$ cat src/rtl/sg90_pwm_capture.sv
// Servo-style PWM decoder: measures high time and frame length in prescaled ticks
// and reports the pulse width as an 8-bit angle once a complete frame is legal.
module sg90_pwm_capture #(
   parameter int CLK_DIV    = 556,
   parameter int WIDTH_MIN  = 45,
   parameter int WIDTH_MAX  = 225,
   parameter int PERIOD_MIN = 1600,
   parameter int PERIOD_MAX = 2000,
   parameter int TIMEOUT    = 3600
) (
   input  logic        clk,
   input  logic        nrst,
   input  logic        pwm_in,
   output logic [7:0]  angle,
   output logic        angle_valid,
   output logic        locked,
   output logic [15:0] period,
   output logic        err
);

   localparam logic [1:0] ST_IDLE = 2'd0;
   localparam logic [1:0] ST_HIGH = 2'd1;
   localparam logic [1:0] ST_LOW  = 2'd2;

   localparam logic [15:0] DIV_LAST   = 16'(CLK_DIV - 1);
   localparam logic [15:0] W_MIN      = 16'(WIDTH_MIN);
   localparam logic [15:0] W_MAX      = 16'(WIDTH_MAX);
   localparam logic [15:0] P_MIN      = 16'(PERIOD_MIN);
   localparam logic [15:0] P_MAX      = 16'(PERIOD_MAX);
   localparam logic [15:0] TO_LAST    = 16'(TIMEOUT - 1);
   localparam logic [15:0] CNT_SAT    = 16'hFFFF;

   logic        s1_q, s2_q, prev_q;
   logic [15:0] presc_q, presc_d;
   logic [15:0] frame_cnt_q, frame_cnt_d;
   logic [15:0] width_cap_q, width_cap_d;
   logic [1:0]  state_q, state_d;
   logic [7:0]  angle_q, angle_d;
   logic        angle_valid_q, angle_valid_d;
   logic        locked_q, locked_d;
   logic [15:0] period_q, period_d;
   logic        err_q, err_d;

   logic        rise, fall, tick, timeout_hit, legal;
   logic [15:0] meas;

   always_comb begin
      rise = s2_q & ~prev_q;
      fall = ~s2_q & prev_q;
      tick = (presc_q == DIV_LAST);

      // meas includes a tick completing on this very edge, so a measurement
      // over N clocks is floor(N / CLK_DIV) even when an edge lands on a tick.
      meas = frame_cnt_q;
      if (tick && (frame_cnt_q != CNT_SAT)) begin
         meas = frame_cnt_q + 16'd1;
      end

      presc_d     = (rise || tick) ? 16'd0 : presc_q + 16'd1;
      frame_cnt_d = rise ? 16'd0 : meas;

      timeout_hit = tick && (frame_cnt_q == TO_LAST) && (state_q != ST_IDLE);
      legal = (width_cap_q >= W_MIN) && (width_cap_q <= W_MAX) &&
              (meas >= P_MIN) && (meas <= P_MAX);

      state_d       = state_q;
      width_cap_d   = width_cap_q;
      angle_d       = angle_q;
      period_d      = period_q;
      locked_d      = locked_q;
      angle_valid_d = 1'b0;
      err_d         = 1'b0;

      case (state_q)
         ST_IDLE: begin
            if (rise) begin
               state_d = ST_HIGH;
            end
         end
         ST_HIGH: begin
            if (fall) begin
               state_d     = ST_LOW;
               width_cap_d = meas;
            end else if (timeout_hit) begin
               state_d  = ST_IDLE;
               locked_d = 1'b0;
            end
         end
         ST_LOW: begin
            if (rise) begin
               state_d = ST_HIGH;
               if (legal) begin
                  angle_d       = 8'(width_cap_q - W_MIN);
                  period_d      = meas;
                  angle_valid_d = 1'b1;
                  locked_d      = 1'b1;
               end else begin
                  err_d = 1'b1;
               end
            end else if (timeout_hit) begin
               state_d  = ST_IDLE;
               locked_d = 1'b0;
            end
         end
         default: begin
            state_d = ST_IDLE;
         end
      endcase
   end

   always_ff @(posedge clk or negedge nrst) begin
      if (!nrst) begin
         s1_q          <= 1'b0;
         s2_q          <= 1'b0;
         prev_q        <= 1'b0;
         presc_q       <= 16'd0;
         frame_cnt_q   <= 16'd0;
         width_cap_q   <= 16'd0;
         state_q       <= ST_IDLE;
         angle_q       <= 8'd0;
         angle_valid_q <= 1'b0;
         locked_q      <= 1'b0;
         period_q      <= 16'd0;
         err_q         <= 1'b0;
      end else begin
         s1_q          <= pwm_in;
         s2_q          <= s1_q;
         prev_q        <= s2_q;
         presc_q       <= presc_d;
         frame_cnt_q   <= frame_cnt_d;
         width_cap_q   <= width_cap_d;
         state_q       <= state_d;
         angle_q       <= angle_d;
         angle_valid_q <= angle_valid_d;
         locked_q      <= locked_d;
         period_q      <= period_d;
         err_q         <= err_d;
      end
   end

   assign angle       = angle_q;
   assign angle_valid = angle_valid_q;
   assign locked      = locked_q;
   assign period      = period_q;
   assign err         = err_q;

endmodule

$ cat config.mk
export PLATFORM = ihp-sg13g2
export DESIGN_NAME = sg90_pwm_capture
export DESIGN_NICKNAME = d
export VERILOG_FILES = /design/src/rtl/sg90_pwm_capture.sv
export SDC_FILE = /design/constraint.sdc
export NUM_CORES = 1
export LEC_CHECK = 0
export BUFFER_PORTS_ARGS = -buffer_cell sg13g2_buf_2
export CORE_MARGIN = 30
export CORE_UTILIZATION = 64
export DETAILED_ROUTE_END_ITERATION = 12
export PLACE_DENSITY = 0.88
export SETUP_SLACK_MARGIN = 0.15
export SYNTH_ARGS = -nofsm -noshare
export SYNTH_HDL_FRONTEND = slang
export SYNTH_SLANG_ARGS = --single-unit
$ cat constraint.sdc
create_clock -name clk -period 3.2 [get_ports clk]
set_input_delay 0.48 -clock clk [delete_from_list [all_inputs] [get_ports clk]]
set_output_delay 0.48 -clock clk [all_outputs]
set_load 0.02 [all_outputs]
==> impl_metrics.json, run 1 <==
{
  "use_metal2": 0.162,
  "start_util": 0.656,
  "grt_max_degree": 17,
  "drt-metal2-wl_um": 6540,
  "drc": 0,
  "drtIter0Drc": 188,
  "htree_num_levels": 4,
  "drt_pass1_iterations": 4,
  "ios": 30,
  "cts_tree": "done",
  "clk_latency_ns": 0.33,
  "grt_pass1_wl_um": 18200,
  "worst_pin_slew_ns": 0.329,
  "slew_violations": 0,
  "synth_seq_cells": 80,
  "total_leakage_power_nw": 232,
  "peakVddDrop_v": 0.00247,
  "maxSlewHeadroom": 0.869,
  "syn-num-nets": 363,
  "hpwl_um": 8810,
  "wl_um": 11400,
  "syn_to_final_growth_pct": 9.40,
  "layout_common_cells": "dfrbpq_1, nor2_1, buf_2",
  "status": "complete, but fails checks",
  "crit_slowest_cell": "and4_1",
  "num_tap_cells": 0,
  "cts.path.max_buffers": 2,
  "crit_family": "simple AND/OR/NAND/NOR gates",
  "dieArea_um2": 26900,
  "slowest_delay_ns": 0.33,
  "grt.overflow.total": 0,
  "antenna_left": 0,
  "hold_path_class": "flop to flop",
  "vias": 2795,
  "tns_ns": 0,
  "antenna_cells": 0,
  "std_cell_rows": 27,
  "grt_setup_unrepaired": "false",
  "track_usage": 0.0602,
  "drv_fanout": 1,
  "worst-setup-path-type": "flop to flop",
  "yosysUniqueCellTypes": 32,
  "power_density_nw_per_um2": 315,
  "drive_above_1_share": 0.134,
  "antenna_found_initial": 0,
  "clock-sinks": 80,
  "drv_cap": 0,
  "grtUsagemetal3": 0.0866,
  "core-area_um2": 10500,
  "fp.dieH_um": 164,
  "cp_data_arrival_time_ns": 2.50,
  "cts_root_buffer": "buf_4",
  "synthCells": 360,
  "timing.final.crit_share": 0.715,
  "ys_seq_area_frac": 0.567,
  "numPortBuffers": 29,
  "viasPerCell": 6.69,
  "syn_area_per_cell_um2": 19.2,
  "clk_pin_slew_ns": 0.03,
  "cts_setup_buffers": 0,
  "grt_util_metal4": 0.00118,
  "metal3_wirelength_um": 4420,
  "critPathMaxFanout": 8,
  "critPathBufInv": 2,
  "cts_resized": 0,
  "max_freq_mhz": 437,
  "skew_ns": 0.00635,
  "syn_area_um2": 6910,
  "busiest_layer": "Metal2",
  "fp.dieW_um": 164,
  "setup_violations": 0,
  "avgRoutedWirePerCell_um": 27.3,
  "crit_path_start_kind": "flop",
  "wl_metal4_um": 448,
  "grt_pass1_vias": 2836,
  "postCtsHoldBufs": 0,
  "layout_commonest_cell": "dfrbpq_1",
  "failed_checks": "max-fanout violations",
  "fin_crit_ns": 2.29,
  "nets": 423,
  "endpoint_kind": "flop",
  "cp_data_required_time_ns": 3.41,
  "path_cells": "nand3_1 -> nor4_2 -> nand3_1 -> or4_1 -> o21ai_1 -> and4_1 -> buf_1 -> buf_1 -> mux2_1",
  "power_mw": 2.38,
  "cts_buffers": 17,
  "place.gp.congestion": 0.471,
  "ys.warnings.count": 1,
  "hold_viol_final": 0
}
metrics by stage:
stage	hold WS [ns]	utilization	setup WS, ns	area (um^2)	std cells
3_3_place_gp	0.185	0.680	1.06	7170	401
6_report	0.194	0.718	0.912	7560	418
3_5_place_dp	0.187	0.680	0.940	7170	401
4_1_cts	0.196	0.718	0.913	7560	418
5_1_grt	0.196	0.718	0.712	7560	418
2_1_floorplan	0.184	-	1.54	6910	360
state kept, by name (all words and copies together), names as in the netlist, 2 cells and up:
name         cells
angle            8
frame_cnt_q     16
period          16
presc_q         16
state_q          2
width_cap_q     16
Yosys cell counts (all sizes together):
| cell type | number | area share |
|---|---|---|
| and2 | 17 | 0.022 |
| xnor2 | 21 | 0.044 |
| nor3 | 8 | 0.012 |
| nand2 | 21 | 0.022 |
| nor2 | 53 | 0.056 |
| a21oi | 16 | 0.021 |
| or3 | 3 | 0.0055 |
| mux2 | 20 | 0.054 |
| nor2b | 11 | 0.014 |
| nand2b | 4 | 0.0060 |
| inv | 11 | 0.0087 |
| o21ai | 11 | 0.014 |
| buf | 9 | 0.023 |
| nor4 | 9 | 0.016 |
| or2 | 4 | 0.0053 |
| a21o | 2 | 0.0037 |
| and3 | 4 | 0.0074 |
| nand4 | 13 | 0.020 |
| dfrbpq | 80 | 0.57 |
| a22oi | 3 | 0.0047 |
| or4 | 3 | 0.0063 |
| a221oi | 2 | 0.0042 |
| xor2 | 16 | 0.034 |
| and4 | 5 | 0.011 |
| nand3 | 14 | 0.018 |
power by group:
part           internal, mW  switching, mW
sequential             1.49         0.0713
clock                 0.376          0.240
combinational        0.0896          0.114
logic make-up (layout without fill, tap and decap cells):
group	after synthesis	in the layout	share of synthesized area
AND/OR/NAND/NOR	169	169	0.222
flip-flops	80	80	0.567
XOR/XNOR	37	37	0.0777
AO/OA/AOI/OAI	34	34	0.0480
multiplexers	20	20	0.0538
buffers and inverters	20	78	0.0315
final timing paths:
check / from / endpoint / slack [ns] / cells past startpoint
worst max register to register: presc_q[0]$_DFF_PN0_ / period[6]$_DFFE_PN0P_ / 0.91 / 9
worst min-delay path: s1_q$_DFF_PN0_ / s2_q$_DFF_PN0_ / 0.19 / 0
min in group asynchronous: nrst / presc_q[2]$_DFF_PN0_ / 0.37 / 1
worst min register to register: s1_q$_DFF_PN0_ / s2_q$_DFF_PN0_ / 0.19 / 0
worst max-delay path: presc_q[0]$_DFF_PN0_ / period[6]$_DFFE_PN0P_ / 0.91 / 9
max in group asynchronous: nrst / angle[0]$_DFFE_PN0P_ / 1.94 / 5
final cells by class:
type / instances / area (um^2)
Inverter: 11 / 59.9
Clock buffer: 17 / 392
Fill cell: 455 / 2970
Multi-Input combinational cell: 260 / 2770
Sequential cell: 80 / 3920
Timing Repair Buffer: 50 / 415
layer usage:
| layer | up-vias | part of all wire |
|---|---|---|
| Metal5 | - | 0 |
| Metal4 | 0 | 0.039 |
| Metal3 | 79 | 0.39 |
| Metal2 | 1295 | 0.57 |
| Metal1 | 1421 | - |
(Power assumes the default switching activity.)
==> run 2, diff against run 1 <==
- CORE_UTILIZATION: 64 -> 59
- PLACE_DENSITY: 0.88 -> 0.81
- clock period: 3.2 -> 2.4 ns (I/O delays scaled with it)
==> run 2 against run 1 <==
  * The flow still finishes with violations (max-fanout violations)
  * Global-route usage down 0.48 points
  * Worst setup slack worse by 0.55 ns
  * Clock-buffer cell count unchanged
  * Highest routed layer is now Metal5
==> impl_metrics.json, run 2 (same netlist as run 1, synthesis figures left out) <==
{
  "status": "complete, but fails checks",
  "failed_checks": "max-fanout violations",
  "layout_commonest_cell": "dfrbpq_1",
  "drtIter0Drc": 161,
  "combPwrFrac": 0.084,
  "layout_common_cells": "dfrbpq_1, nor2_1, buf_2",
  "wl_um": 11100,
  "clk_pin_slew_ns": 0.03,
  "antenna_found_initial": 0,
  "p_int_mw": 2.61,
  "clk_latency_ns": 0.33,
  "cts_buffers": 17,
  "timing.final.crit_share": 0.851,
  "dieArea_um2": 28300,
  "drive_above_1_share": 0.138,
  "fin_util": 0.665,
  "track_usage": 0.0554,
  "viasPerCell": 6.39,
  "p_seq_frac": 0.656,
  "ios": 30,
  "cp_data_arrival_time_ns": 2.26,
  "avgRoutedWirePerCell_um": 26.4,
  "critPathMaxFanout": 8,
  "place.gp.congestion": 0.491,
  "fin_area_um2": 7570,
  "total_leakage_power_nw": 284,
  "placed_area_um2": 7180,
  "peakVddDrop_v": 0.00491,
  "vias": 2678,
  "fillCellCount": 525,
  "grt_util_metal4": 0.00205,
  "cts_resized": 0,
  "antenna_left": 0,
  "skew_ns": 0.00256,
  "std_cell_rows": 28,
  "cts_root_buffer": "buf_4",
  "setup_violations": 0,
  "grtUsagemetal3": 0.0819,
  "grt_max_degree": 17,
  "busiest_layer": "Metal2",
  "slew_violations": 0,
  "drv_fanout": 1,
  "grt_pass1_vias": 2809,
  "worst-setup-path-type": "flop to flop",
  "cts_tree": "done",
  "maxSlewHeadroom": 0.875,
  "seq_area_um2": 3920,
  "cp_data_required_time_ns": 2.61,
  "drv_cap": 0,
  "power_density_nw_per_um2": 418,
  "core-area_um2": 11400,
  "use_metal2": 0.145,
  "num_tap_cells": 0,
  "drc": 0,
  "multi_input_area_um2": 2770,
  "hpwl_um": 8620,
  "crit_path_start_kind": "flop",
  "fp.dieW_um": 168,
  "fp.dieH_um": 168,
  "endpoint_kind": "flop",
  "hold_viol_final": 0,
  "fin_crit_ns": 2.04,
  "syn_to_final_growth_pct": 9.56,
  "htree_num_levels": 4,
  "worst_pin_slew_ns": 0.314,
  "cts_setup_buffers": 0,
  "drt_pass1_iterations": 4,
  "grt_pass1_wl_um": 17900,
  "grt_setup_unrepaired": "false",
  "start_util": 0.607,
  "p_switching_uw": 556,
  "swShare": 0.176,
  "postCtsHoldBufs": 0,
  "cts.path.max_buffers": 2,
  "clock_power_share": 0.260,
  "clock-sinks": 80,
  "max_freq_mhz": 490,
  "antenna_cells": 0,
  "hold_path_class": "primary input to flop",
  "grt.overflow.total": 0,
  "tns_ns": 0,
  "nets": 424,
  "numPortBuffers": 29
}
run 2: power groups by stage:
stage | Combinational [mW] | Sequential [mW] | Clock (mW)
2_1_floorplan | 0.195 | 2.07 | 0
3_3_place_gp | 0.251 | 2.08 | 0
3_5_place_dp | 0.265 | 2.09 | 0
4_1_cts | 0.265 | 2.07 | 0.840
5_1_grt | 0.298 | 2.08 | 0.894
6_report | 0.265 | 2.07 | 0.823
run 2: per-stage QoR:
stage | hold WS, ns | cells | total power [mW] | worst slack (ns)
floorplan | 0.184 | 360 | 2.26 | 0.736
global placement | 0.187 | 402 | 2.34 | 0.402
detailed placement | 0.187 | 402 | 2.36 | 0.372
CTS | 0.0974 | 419 | 3.18 | 0.367
global route | 0.0756 | 419 | 3.28 | 0.231
finish | 0.115 | 419 | 3.16 | 0.359
run 2: critical path: stages (launching register included):
cell	delay (ns)
dfrbpq_1	0.20
or2_1	0.15
nor3_2	0.15
nand4_1	0.26
or4_1	0.26
a221oi_1	0.16
and4_1	0.34
buf_1	0.21
mux2_1	0.19
run 2: metal layers:
metal,wire [um],vias up,part of all wire
Metal4,293,3,0.026
Metal1,-,1420,-
Metal3,4430,50,0.40
Metal2,6310,1205,0.57
Metal5,26,-,0.0024
run 2: path summary, 6_finish.rpt:
kind | from | endpoint | slack, ns | depth (start not counted)
min | pwm_in | s1_q$_DFF_PN0_ | 0.12 | 1
max in group asynchronous | nrst | angle[1]$_DFFE_PN0P_ | 1.47 | 4
max | presc_q[8]$_DFF_PN0_ | angle[6]$_DFFE_PN0P_ | 0.36 | 8
min reg2reg | s1_q$_DFF_PN0_ | s2_q$_DFF_PN0_ | 0.19 | 0
max reg2reg | presc_q[8]$_DFF_PN0_ | angle[6]$_DFFE_PN0P_ | 0.36 | 8
min in group asynchronous | nrst | s1_q$_DFF_PN0_ | 0.25 | 1
run 2: layout make-up:
type                    instances  area share
multi-input cells             260       0.366
clock buffers                  17      0.0518
flip-flops and latches         80       0.518
repair buffers                 51      0.0563
inverters                      11     0.00791
